$ cat src/rtl/lfsr_pkg.sv
// Shared definitions for the LFSR pseudo-random generator family:
// mode encodings and default maximal-length tap masks.
package lfsr_pkg;

  localparam logic [1:0] MODE_RUN   = 2'b00;
  localparam logic [1:0] MODE_SHIFT = 2'b01;
  localparam logic [1:0] MODE_LOAD  = 2'b10;
  localparam logic [1:0] MODE_HOLD  = 2'b11;

  localparam logic [7:0]  TAPS_8  = 8'hB8;
  localparam logic [15:0] TAPS_16 = 16'hB400;
  localparam logic [31:0] TAPS_32 = 32'hA300_0000;

endpackage

$ cat src/rtl/lfsr_feedback.sv
// Combinational Fibonacci feedback: XOR-reduce of the tapped state bits,
// plus an all-zero detect used for the lock-up escape.
module lfsr_feedback #(
  parameter int                WIDTH = 32,
  parameter logic [WIDTH-1:0]  TAPS  = WIDTH'(32'hA300_0000)
) (
  input  logic [WIDTH-1:0] state,
  output logic             fb_xor,
  output logic             is_zero
);

  assign fb_xor  = ^(state & TAPS);
  assign is_zero = (state == '0);

endmodule

$ cat src/rtl/lfsr_prng_core.sv
// Parametrised Fibonacci LFSR with serial shift-in, parallel load, hold,
// step counter, zero-escape pulse and period-detect pulse.
module lfsr_prng_core
  import lfsr_pkg::*;
#(
  parameter int               WIDTH = 32,
  parameter logic [WIDTH-1:0] TAPS  = WIDTH'(TAPS_32),
  parameter logic [WIDTH-1:0] SEED  = WIDTH'(32'h0000_0001),
  parameter int               OUT_W = 8,
  parameter int               CNT_W = 32
) (
  input  logic             clk,
  input  logic             rst,
  input  logic             en,
  input  logic [1:0]       mode,
  input  logic             ser_in,
  input  logic [WIDTH-1:0] load_val,
  output logic [WIDTH-1:0] state,
  output logic [OUT_W-1:0] out_word,
  output logic             ser_out,
  output logic             zero_fix,
  output logic             period_done,
  output logic [CNT_W-1:0] step_cnt
);

  if (OUT_W > WIDTH) begin : g_bad_out_w
    $error("lfsr_prng_core: OUT_W must not exceed WIDTH");
  end
  if (TAPS[WIDTH-1] == 1'b0) begin : g_bad_taps
    $error("lfsr_prng_core: TAPS must include the top state bit");
  end
  if (WIDTH < 4 || WIDTH > 64) begin : g_bad_width
    $error("lfsr_prng_core: WIDTH must be in 4..64");
  end

  logic [WIDTH-1:0] state_q, state_d;
  logic [WIDTH-1:0] seed_ref_q, seed_ref_d;
  logic [CNT_W-1:0] step_cnt_q, step_cnt_d;
  logic             zero_fix_q, zero_fix_d;
  logic             period_done_q, period_done_d;
  logic             fb_xor, is_zero;
  logic [WIDTH-1:0] run_next;

  lfsr_feedback #(
    .WIDTH (WIDTH),
    .TAPS  (TAPS)
  ) u_feedback (
    .state   (state_q),
    .fb_xor  (fb_xor),
    .is_zero (is_zero)
  );

  // The zero term forces a 1 in, so the all-zero lock-up state steps to 1.
  assign run_next = {state_q[WIDTH-2:0], fb_xor | is_zero};

  always_comb begin
    state_d       = state_q;
    seed_ref_d    = seed_ref_q;
    step_cnt_d    = step_cnt_q;
    zero_fix_d    = 1'b0;
    period_done_d = 1'b0;
    if (en) begin
      case (mode)
        MODE_RUN: begin
          state_d       = run_next;
          step_cnt_d    = step_cnt_q + CNT_W'(1);
          zero_fix_d    = is_zero;
          period_done_d = (run_next == seed_ref_q);
        end
        MODE_SHIFT: begin
          state_d    = {state_q[WIDTH-2:0], ser_in};
          step_cnt_d = step_cnt_q + CNT_W'(1);
        end
        MODE_LOAD: begin
          state_d    = load_val;
          seed_ref_d = load_val;
          step_cnt_d = '0;
        end
        default: ;
      endcase
    end
  end

  always_ff @(posedge clk) begin
    if (rst) begin
      state_q       <= SEED;
      seed_ref_q    <= SEED;
      step_cnt_q    <= '0;
      zero_fix_q    <= 1'b0;
      period_done_q <= 1'b0;
    end else begin
      state_q       <= state_d;
      seed_ref_q    <= seed_ref_d;
      step_cnt_q    <= step_cnt_d;
      zero_fix_q    <= zero_fix_d;
      period_done_q <= period_done_d;
    end
  end

  assign state       = state_q;
  assign out_word    = state_q[WIDTH-1 -: OUT_W];
  assign ser_out     = state_q[WIDTH-1];
  assign zero_fix    = zero_fix_q;
  assign period_done = period_done_q;
  assign step_cnt    = step_cnt_q;

endmodule

$ cat config.mk
export PLATFORM = asap7
export DESIGN_NAME = lfsr_prng_core
export DESIGN_NICKNAME = d
export VERILOG_FILES = /design/src/rtl/lfsr_pkg.sv /design/src/rtl/lfsr_feedback.sv /design/src/rtl/lfsr_prng_core.sv
export SDC_FILE = /design/constraint.sdc
export NUM_CORES = 1
export LEC_CHECK = 0
export BUFFER_PORTS_ARGS = -buffer_cell BUFx2_ASAP7_75t_R
export CAP_MARGIN = 20
export CORE_ASPECT_RATIO = 0.5
export CORE_MARGIN = 0.5
export CORE_UTILIZATION = 35
export CORNER = BC
export DETAILED_ROUTE_END_ITERATION = 6
export GPL_TIMING_DRIVEN = 0
export SYNTH_ARGS = -nofsm -noshare
export SYNTH_HDL_FRONTEND = slang
export SYNTH_SLANG_ARGS = --single-unit
export TNS_END_PERCENT = 50
$ cat constraint.sdc
# times in ps, capacitances in fF
create_clock -name clk -period 300 [get_ports clk]
set_clock_uncertainty 5 [all_clocks]
set_input_delay 60 -clock clk [delete_from_list [all_inputs] [get_ports clk]]
set_output_delay 60 -clock clk [all_outputs]
set_load 2 [all_outputs]
-- Word-level counts from Yosys, hierarchy flattened
Index checks and enable logic that the tools add are counted.
- add/subtract/negate cells: 1
- equality and inequality tests: 3
- muxes and demuxes: 2
- bitwise gates (word level): 3
- reduce and logical (&&, ||, !) cells: 10
- operator list (kind ; count):
    $pmux 32 s3 ; 1
    $pmux 32 s2 ; 1
    $add 32x1->32 const B ; 1
    $eq 32x32->1 ; 1
    $logic_not 32->1 ; 1
    $reduce_xor 32->1 ; 1
    $reduce_and 2->1 ; 3
    $reduce_bool 3->1 ; 1
    $reduce_or 3->1 ; 1
    $eq 2x1->1 const B ; 1
    $eq 2x2->1 const B ; 1
    $logic_not 2->1 ; 1
    $not 1->1 ; 2
    $reduce_bool 2->1 ; 1
    $reduce_or 2->1 ; 1
    $or 1x1->1 ; 1
- register bits: 98
- bits of input ports: 38

-- Logic depth before layout (Yosys ltp)
Gate-level depths: netlist of the first run.
- depth after elaboration: 4
- depth in mapped cells: 8
- mapped depth without buffers: 5

-- By module
Synthesis of the first run repeated with hierarchy kept, for this count alone.
- cells, all modules: 563
- area, all modules: 75.685 µm²
- modules (own cells, without submodules) (module ; instances ; cells an instance ; area an instance (µm²) ; seq. area each (µm²)):
    lfsr_prng_core ; 1 ; 547 ; 73.921 ; 28.577
    lfsr_feedback ; 1 ; 16 ; 1.764 ; 0.000

-- Worst setup path after synthesis of the first run
Ideal clock, no wire load.
- path kind: input -> register
- from: input mode[1]
- to: register step_cnt_q[14], in the netlist step_cnt[14]
- library setup time: 15.0 ps
- arrival: 206.7 ps
- path slack: 73.2 ps
- stages on the path: 7
- buffers on the path: 2
- path through: BUFx6f -> AND2x2 -> OR4x2 -> BUFx4f -> OR4x2 -> XNOR2x1 -> AND2x2
- longest elaborated chain between the ends: 4
- elaborated cells between the ends (all ways): 7
- ends and longest elaborated chain (item ; line ; text):
    start: declaration ; lfsr_prng_core.sv:15 ; input logic [1:0] mode,
    $eq 2x1->1 or $logic_not 2->1 (tied branches) ; lfsr_prng_core.sv:63 ; case (mode)
    $reduce_or 2->1 (no line) ; n/a ;
    $reduce_bool 2->1 (no line) ; n/a ;
    $reduce_and 2->1 (no line) ; n/a ;
    end signal: assignment ; lfsr_prng_core.sv:94 ; step_cnt_q <= step_cnt_d;
    end: declaration ; lfsr_prng_core.sv:38 ; logic [CNT_W-1:0] step_cnt_q, step_cnt_d;
Parallel ways exist; a longest one is shown, timed or not.
A chain may end at the register's enable or synchronous reset.

-- Worst setup path after layout of the first run
- from: register step_cnt_q[9], in the netlist step_cnt[9]
- to: register step_cnt_q[30], in the netlist step_cnt[30]
- longest elaborated chain between the ends: 2
- ends and longest elaborated chain (item ; line):
    $add 32x1->32 ; lfsr_prng_core.sv:66, lfsr_prng_core.sv:72
    $pmux 32 s2 ; lfsr_prng_core.sv:63
Every way passes these cells.

==> results of run 1 <==
final cells by class:
type	count	area, um2
Inverter	77	3.383
Sequential cell	98	28.58
Timing Repair Buffer	109	7.946
Tap cell	76	2.216
Clock buffer	13	1.823
Multi-Input combinational cell	344	39.63
Buffer	43	3.353
Clock inverter	2	0.1750
Fill cell	1141	124.5
worst paths after layout:
kind / to / slack (ps)
min: seed_ref_q[23] / 24
max reg2reg: step_cnt[30] / 70
min reg2reg: seed_ref_q[0] / 43
max: step_cnt[30] / 70
registers in the layout, summed over array words and instances (netlist names):
| signal | flops |
|---|---|
| state | 32 |
| seed_ref_q | 32 |
| period_done | 1 |
| zero_fix | 1 |
| step_cnt | 32 |
metal layers:
metal  wire length (um)  part of all wire, %  vias up  global-route usage (%)
M3                  822                   48      288                   16.92
M7                    0                    0        -                       0
M4                  107                  6.2       95                   2.815
M2                  738                   43     2990                   20.57
M6                    0                    0        0                       0
M1                    -                    -     2153                       -
M5                   48                  2.8        0                   2.081
layout by cell type, fill, tap and decap left out:
cell      instances
AND2x2           17
OA21x2            2
INVx5             1
BUFx24            1
AOI211x1         27
BUFx4             9
OA211x2          58
BUFx4f            3
AND5x1            1
BUFx12            1
INVx3             1
BUFx3             2
NAND2x1          67
INVx1            76
XOR2x2           16
AND4x1           13
NAND3x1           1
AND3x1           15
NOR2x1            4
XNOR2x2          28
AO21x1            3
OAI21x1          15
BUFx6f            2
OR2x2             7
INVx2             1
OR4x2             3
OR4x1            20
DFFHQNx1         98
XNOR2x1           5
OR5x1            10
AND2x4            1
AO221x1           6
BUFx2           147
OR3x1            25
where the power goes:
| group | switching, W | leakage (nW) | internal (W) |
|---|---|---|---|
| clock | 0.000176 | 1.67 | 0.000159 |
| combinational | 0.0000941 | 36.1 | 0.000112 |
| sequential | 0.0000296 | 15.9 | 0.000517 |
| total | 0.000300 | 53.7 | 0.000788 |
cells by family after synthesis:
logic type | synth area share, %
buffers and inverters | 8.988
flip-flops | 38.13
AND/OR/NAND/NOR | 22.84
XOR/XNOR | 10.58
AO/OA/AOI/OAI | 19.46
synthesized netlist by cell type:
library cell,number,share of area [%]
AND2x2,17,2.0
AND2x4,1,0.19
AND3x1,15,1.8
AND4x1,13,1.8
AND5x1,1,0.16
AO21x1,3,0.35
AO221x1,6,1.2
AOI211x1,27,6.3
BUFx2,38,3.7
BUFx3,2,0.23
BUFx4f,1,0.16
BUFx6f,2,0.39
DFFHQNx1,98,38
INVx1,76,4.4
INVx2,1,0.078
NAND2x1,67,7.8
NAND3x1,1,0.21
NOR2x1,4,0.47
OA211x2,58,9.0
OA21x2,2,0.27
OAI21x1,15,2.3
OR2x2,7,0.82
OR3x1,25,2.9
OR4x1,20,2.7
OR4x2,3,0.47
OR5x1,10,1.6
XNOR2x1,5,1.2
XNOR2x2,28,6.0
XOR2x2,16,3.4
stage by stage:
stage               setup slack [ps]  hold slack [ps]  total power (W)  std cells
finish                         70.43            23.75         0.001088        762
global route                   65.04            20.28         0.001118        762
CTS                            71.62            22.12         0.001093        762
detailed placement             52.87            42.64        0.0007726        747
global placement               53.52            42.35        0.0007721        747
floorplan                      73.22            40.99        0.0007177        562
==> results.sh, run 1 <==
export IMPL_timing_critical_path_from_type="register"
export IMPL_power_density_mw_per_mm2=12490
export IMPL_clock_fmax_mhz=4356
export IMPL_grt_setup_unrepaired="false"
export IMPL_drcViolationCount=0
export IMPL_critPathKind="reg -> reg"
export IMPL_clk_transition_reported_paths_ps=23
export IMPL_worstHoldPathType="in -> reg"
export IMPL_timing_final_crit_period_ps=229.6
export IMPL_drt_wirelength_per_cell_um=2.253
export IMPL_grt_start_max_net_pins=16
export IMPL_post_synth_instance_area_um2=74.94
export IMPL_htree_levels=3
export IMPL_cts_hold_buffers_added=0
export IMPL_tightest_slew_ps=66.89
export IMPL_run_status="completed"
export IMPL_post_synth_cell_area_avg_um2=0.1333
export IMPL_maxSlewHeadroom_pct=79.10
export IMPL_worstHoldPathCells=2
export IMPL_yosys_reg_bits=98
export IMPL_post_synthesis_sequential_area_ratio_pct=38.13
export IMPL_final_nets=720
export IMPL_number_of_buffers_on_the_longest_clock_path=2
export IMPL_maxCapViolCount=0
export IMPL_ordered_cell_list_for_the_critical_path="OR4x2, OR5x1, OR5x1, OAI21x1, OA211x2"
export IMPL_cts_tree="done"
export IMPL_post_cts_resized=0
export IMPL_worst_setup_path_end_kind="register"
export IMPL_timing_critical_path_slowest_cell_delay_ps=52
export IMPL_final_cell_area_um2=87.10
export IMPL_n_antenna_cell=0
export IMPL_grt_total_usage_pct=8.703
export IMPL_timing_final_max_slew_violations=0
export IMPL_ioPinCount=113
export IMPL_period_share_pct=76.52
export IMPL_routabilityCongestion=0.5693
export IMPL_numClockSinks=98
export IMPL_worstPathArrival_ps=267
export IMPL_hp_start="load_val[23]"
export IMPL_final_setup_tns_ps=0
export IMPL_setup_viol=0
export IMPL_via_count_normalized_by_instance_count=7.252
export IMPL_detail_route_iter0_violations=147
export IMPL_critical_path_most_common_cell="OR5x1"
export IMPL_critical_path_required_ps=338
export IMPL_yosys_warnings=1
export IMPL_timing_critical_path_buf_inv=0
export IMPL_die_area_um2=246.2
export IMPL_first_pass_iters=4
export IMPL_post_synth_inst_count=562
export IMPL_post_cts_setup_buffer_count=0
export IMPL_critical_path_slowest_cell="DFFHQNx1"
export IMPL_core_rowCount=38
export IMPL_gr_total_overflow=0
export IMPL_grt_pass1_vias=5184
export IMPL_die_width_um=21.69
export IMPL_place_port_buffers=109
export IMPL_core_area_um2=211.6
export IMPL_peakVddDrop_mv=3.656
export IMPL_area_growth_synth_to_final_pct=16.23
export IMPL_finish_utilization_pct=41.15
export IMPL_r2r_start="step_cnt[9]"
export IMPL_clock_latency_ps=50
export IMPL_cp_depth=5
export IMPL_finalHoldViolCount=0
export IMPL_place_hpwl_um=1258
export IMPL_finalWirelength_um=1717
export IMPL_clock_tree_root_cell="BUFx4"
export IMPL_p_leak_nw=53.66
export IMPL_critical_path_top_delay_family="simple AND/OR/NAND/NOR gates"
export IMPL_cp_startpoint="step_cnt[9]"
export IMPL_syn_nets=600
export IMPL_grt_pass1_wl_um=2661
export IMPL_placedInstanceArea_um2=85.10
export IMPL_initial_utilization_pct=35.41
export IMPL_via_count=5526
export IMPL_post_synth_num_cell_types=29
export IMPL_ant_nets=0
export IMPL_tritoncts_buffers=9
export IMPL_timing_reg2reg_worst_path_depth=5
export IMPL_share_of_cells_above_drive_strength_1_pct=43.73
export IMPL_crit_path_max_fanout=8
export IMPL_die_y_um=11.35
No activity file was read; power rests on OpenSTA's default activity.
==> run 2, diff against run 1 <==
- clock period: 300 -> 210 ps (I/O delays scaled with it)
==> run 2 against run 1 <==
Net effect:
- wire length grew 1.9%
- non-clock buffer count increased by 21
- sequential cell count unchanged
- total power increased by 41%
- via count rose by 4.4%
- design area grew 2.1%
- worst hold slack got worse by 19 ps
- die area is the same
- critical path depth unchanged
- critical endpoint unchanged
- highest routed layer unchanged
==> results.sh, run 2 (same netlist as run 1, synthesis figures left out) <==
export IMPL_final_cell_area_um2=88.97
export IMPL_ordered_cell_list_for_the_critical_path="OR3x2, OR4x1, OR5x1, OAI21x1, OA211x2"
export IMPL_clock_tree_root_cell="BUFx4"
export IMPL_hold_path_endpoint="seed_ref_q[8]"
export IMPL_clock_latency_ps=51
export IMPL_maxSlewHeadroom_pct=79.55
export IMPL_most_common_library_cell_in_the_layout_ignoring_fill_and_taps="BUFx2"
export IMPL_p_leak_nw=57.17
export IMPL_run_status="completed"
export IMPL_finalHoldWorstSlack_ps=5.043
export IMPL_area_growth_synth_to_final_pct=18.72
export IMPL_maxCapViolCount=0
export IMPL_core_area_um2=211.6
export IMPL_timing_critical_path_slowest_cell_delay_ps=54
export IMPL_peakVddDrop_mv=5.187
export IMPL_grt_setup_unrepaired="true"
export IMPL_tightest_slew_ps=65.44
export IMPL_place_port_buffers=109
export IMPL_finish_utilization_pct=42.04
export IMPL_ioPinCount=113
export IMPL_rrSetupSlack_ps=0.04
export IMPL_crit_path_max_fanout=6
export IMPL_timing_final_max_slew_violations=0
export IMPL_clock_fmax_mhz=4763
export IMPL_timing_reg2reg_worst_path_depth=5
export IMPL_critical_path_slowest_cell="DFFHQNx2"
export IMPL_initial_utilization_pct=35.41
export IMPL_n_antenna_cell=0
export IMPL_place_hpwl_um=1261
export IMPL_worstPathArrival_ps=248
export IMPL_reg2reg_to="step_cnt[30]"
export IMPL_critical_path_required_ps=248
export IMPL_numClockSinks=98
export IMPL_clk_transition_reported_paths_ps=24
export IMPL_grt_start_max_net_pins=17
export IMPL_ant_nets=0
export IMPL_routabilityCongestion=0.5634
export IMPL_detail_route_iter0_violations=91
export IMPL_number_of_buffers_on_the_longest_clock_path=2
export IMPL_hp_start="load_val[8]"
export IMPL_critical_path_top_delay_family="simple AND/OR/NAND/NOR gates"
export IMPL_cp_depth=5
export IMPL_period_share_pct=99.98
export IMPL_die_width_um=21.69
export IMPL_m4WireLength_um=117
export IMPL_layout_cells_most_common_list="148 x BUFx2, 94 x DFFHQNx1, 76 x INVx1, 67 x NAND2x1, 58 x OA211x2"
export IMPL_drt_wirelength_per_cell_um=2.231
export IMPL_grt_total_usage_pct=8.609
export IMPL_m2Wirelength_um=724
export IMPL_final_nets=741
export IMPL_share_of_cells_above_drive_strength_1_pct=46.19
export IMPL_die_area_um2=246.2
export IMPL_clockPowerShare_pct=29.7
export IMPL_grt_pass1_wl_um=2647
export IMPL_cp_startpoint="step_cnt[18]"
export IMPL_die_y_um=11.35
export IMPL_htree_levels=3
export IMPL_timing_critical_path_buf_inv=0
export IMPL_drcViolationCount=0
export IMPL_gr_total_overflow=0
export IMPL_timing_critical_path_from_type="register"
export IMPL_worstHoldPathType="in -> reg"
export IMPL_cts_hold_buffers_added=0
export IMPL_final_setup_tns_ps=0
export IMPL_power_share_switching_pct=28.68
export IMPL_r2r_start="step_cnt[18]"
export IMPL_worstHoldPathCells=2
export IMPL_intPower_w=0.001093
export IMPL_tritoncts_buffers=9
export IMPL_cts_tree="done"
export IMPL_m3_length_um=860
export IMPL_sequential_power_share_pct=50.9
export IMPL_power_w=0.001532
export IMPL_finalWirelength_um=1749
export IMPL_power_frac_comb_pct=19.4
export IMPL_via_count=5769
export IMPL_via_count_normalized_by_instance_count=7.358
export IMPL_critPathKind="reg -> reg"
export IMPL_finalHoldViolCount=0
export IMPL_worst_setup_path_end_kind="register"
export IMPL_grt_pass1_vias=5276
export IMPL_power_density_mw_per_mm2=17220
export IMPL_timing_final_crit_period_ps=210.0
export IMPL_core_rowCount=38
export IMPL_netSwitchingPower_w=0.0004394
export IMPL_placedInstanceArea_um2=85.10
export IMPL_first_pass_iters=4
export IMPL_setup_viol=0
run 2: cell count changes in the layout (fill, tap and decap cells not counted), moves of 2 or more:
cell and change:
BUFx3 +19, BUFx4f -2, BUFx6f +2, DFFHQNx1 -4
DFFHQNx2 +4, INVx5 +2
run 2: timing repair:
action | CTS | global route
resized for setup | 4 | 3
cloned | 0 | 1
endpoints found under the setup margin | 18 | 12
setup buffers | 13 | 7
pin swaps | 5 | 6
hold endpoints to repair | 0 | 0
run 2: layout make-up:
type | count | area [um2]
timing repair buffer | 130 | 9.769
clock buffer | 12 | 1.502
tap | 76 | 2.216
clock inverter | 4 | 0.3791
inverter | 77 | 3.383
multi-input combinational | 344 | 39.64
sequential | 98 | 28.64
buffer | 43 | 3.441
fill | 1092 | 122.7
run 2: layer usage:
layer	global-route usage (%)	vias up	part of all wire [%]
M1	-	2195	-
M2	19.47	3171	41
M6	0	0	0
M4	2.909	102	6.7
M5	1.665	0	2.7
M3	17.69	301	49
M7	0	-	0
run 2: per-stage QoR:
step | std cells | worst slack (ps)
5_1_grt | 784 | -3.561
2_1_floorplan | 562 | -6.002
3_5_place_dp | 747 | -19.81
6_report | 784 | 0.04374
4_1_cts | 776 | 0.3152
3_3_place_gp | 747 | -18.74
run 2: power groups by stage:
stage	logic (W)	registers, W	clock network [W]
floorplan	0.000224	0.000801	0
global placement	0.000295	0.000808	0
detailed placement	0.000295	0.000808	0
CTS	0.000298	0.000779	0.000458
global route	0.000310	0.000783	0.000479
finish	0.000298	0.000780	0.000455
run 2: worst max-delay path by stage:
stage	to	slack, ps
floorplan	step_cnt[30]	-6
global placement	state[14]	-19
detailed placement	state[19]	-20
CTS	step_cnt[30]	0.3
global route	step_cnt[30]	-4
finish	step_cnt[30]	0.04
==> run 3, diff against run 2 <==
- RECOVER_POWER: not set -> 25
==> run 3 against run 2 <==
Net effect:
- core utilization hardly changed
- sequential power hardly changed
- non-clock buffer count stayed put
- combinational power hardly changed
- critical path type unchanged
- critical endpoint unchanged
==> results.sh, run 3 (same netlist as run 1, synthesis figures left out) <==
export IMPL_final_nets=741
export IMPL_detail_route_iter0_violations=91
export IMPL_run_status="completed"
export IMPL_critPathKind="reg -> reg"
export IMPL_grt_setup_unrepaired="true"
export IMPL_maxSlewHeadroom_pct=79.33
export IMPL_p_leak_nw=57.08
export IMPL_die_y_um=11.35
export IMPL_timing_critical_path_from_type="register"
export IMPL_maxCapViolCount=0
export IMPL_place_port_buffers=109
export IMPL_setup_viol=0
export IMPL_number_of_buffers_on_the_longest_clock_path=2
export IMPL_crit_path_max_fanout=6
export IMPL_instances_no_fill=784
export IMPL_r2r_start="step_cnt[18]"
export IMPL_timing_final_max_slew_violations=0
export IMPL_share_of_cells_above_drive_strength_1_pct=46.19
export IMPL_tightest_slew_ps=66.13
export IMPL_tritoncts_buffers=9
export IMPL_clock_fmax_mhz=4767
export IMPL_reg2reg_to="step_cnt[30]"
export IMPL_post_place_cells=747
export IMPL_nFillCells=1091
export IMPL_place_hpwl_um=1261
export IMPL_period_share_pct=99.90
export IMPL_cts_tree="done"
export IMPL_core_area_um2=211.6
export IMPL_initial_utilization_pct=35.41
export IMPL_finalHoldWorstSlack_ps=5.124
export IMPL_worstHoldPathType="in -> reg"
export IMPL_numClockSinks=98
export IMPL_hold_path_endpoint="seed_ref_q[8]"
export IMPL_ioPinCount=113
export IMPL_drcViolationCount=0
export IMPL_grt_total_usage_pct=8.609
export IMPL_area_growth_synth_to_final_pct=18.62
export IMPL_grt_start_max_net_pins=17
export IMPL_finalWirelength_um=1747
export IMPL_first_pass_iters=4
export IMPL_finalHoldViolCount=0
export IMPL_clk_transition_reported_paths_ps=24
export IMPL_rrSetupSlack_ps=0.2
export IMPL_clock_tree_root_cell="BUFx4"
export IMPL_core_rowCount=38
export IMPL_routabilityCongestion=0.5634
export IMPL_critical_path_required_ps=248
export IMPL_ant_nets=0
export IMPL_layout_cells_most_common_list="149 x BUFx2, 94 x DFFHQNx1, 76 x INVx1, 67 x NAND2x1, 58 x OA211x2"
export IMPL_timing_reg2reg_worst_path_depth=5
export IMPL_die_width_um=21.69
export IMPL_via_count_normalized_by_instance_count=7.333
export IMPL_peakVddDrop_mv=5.194
export IMPL_ordered_cell_list_for_the_critical_path="OR3x2, OR4x1, OR5x1, OAI21x1, OA211x2"
export IMPL_critical_path_slowest_cell="DFFHQNx2"
export IMPL_power_density_mw_per_mm2=17230
export IMPL_gr_total_overflow=0
export IMPL_htree_levels=3
export IMPL_grt_pass1_vias=5276
export IMPL_grt_pass1_wl_um=2647
export IMPL_n_antenna_cell=0
export IMPL_power_w=0.001532
export IMPL_worst_setup_path_end_kind="register"
export IMPL_hp_start="load_val[8]"
export IMPL_cp_startpoint="step_cnt[18]"
export IMPL_most_common_library_cell_in_the_layout_ignoring_fill_and_taps="BUFx2"
export IMPL_timing_critical_path_buf_inv=0
export IMPL_via_count=5749
export IMPL_clock_latency_ps=51
export IMPL_worstHoldPathCells=2
export IMPL_timing_final_crit_period_ps=209.8
export IMPL_worstPathArrival_ps=248
export IMPL_die_area_um2=246.2
export IMPL_cts_hold_buffers_added=0
export IMPL_critical_path_top_delay_family="simple AND/OR/NAND/NOR gates"
export IMPL_drt_wirelength_per_cell_um=2.228
export IMPL_timing_critical_path_slowest_cell_delay_ps=54
run 3: worst reg2reg max path: stages, from the launching register on:
cell	delay, ps
DFFHQNx2	54
OR3x2	35
OR4x1	34
OR5x1	43
OAI21x1	11
OA211x2	20
run 3: layout make-up:
class                   count  area (um2)  share of cell area [%]
multi-input cells         344       39.64                   44.60
flip-flops and latches     98       28.64                   32.21
repair buffers            130       9.769                   10.99
inverters                  77       3.383                   3.805
plain buffers              43       3.368                   3.789
well taps                  76       2.216                   2.493
clock buffers              12       1.502                   1.689
clock inverters             4      0.3791                  0.4264
run 3: how the worst max path moves through the flow:
stage	end	cells past startpoint
floorplan	step_cnt[30]	6
global placement	state[14]	8
detailed placement	state[19]	8
CTS	step_cnt[30]	5
global route	step_cnt[30]	6
finish	step_cnt[30]	5
run 3: repair_timing:
item                                   4_1_cts  5_1_grt
gates resized for setup                      4        3
setup buffers                               13        7
gates cloned                                 0        1
pin swaps                                    5        6
setup endpoints to repair                   18       12
endpoints found under the hold margin        0        0
run 3: stage by stage:
stage	TNS, ps	util [%]	worst slack [ps]	cell area (um2)
2_1_floorplan	-13.75	-	-6.002	74.94
3_3_place_gp	-848.0	40.21	-18.74	85.10
3_5_place_dp	-919.0	40.21	-19.81	85.10
4_1_cts	0	41.67	0.3152	88.19
5_1_grt	-8.550	42.00	-3.561	88.89
6_report	0	42.00	0.2074	88.89
run 3: per-layer routing:
metal	GRT usage [%]	wire [um]	vias to the layer above
M1	-	-	2195
M6	0	0	0
M2	19.47	721	3155
M7	0	0	-
M3	17.69	861	297
M5	1.665	46	0
M4	2.909	117	102
run 3: where the power goes:
group / switching, W / leakage [nW] / internal (W)
registers: 0.0000416 / 16.1 / 0.000738
clock network: 0.000262 / 1.52 / 0.000193
logic: 0.000136 / 39.4 / 0.000161
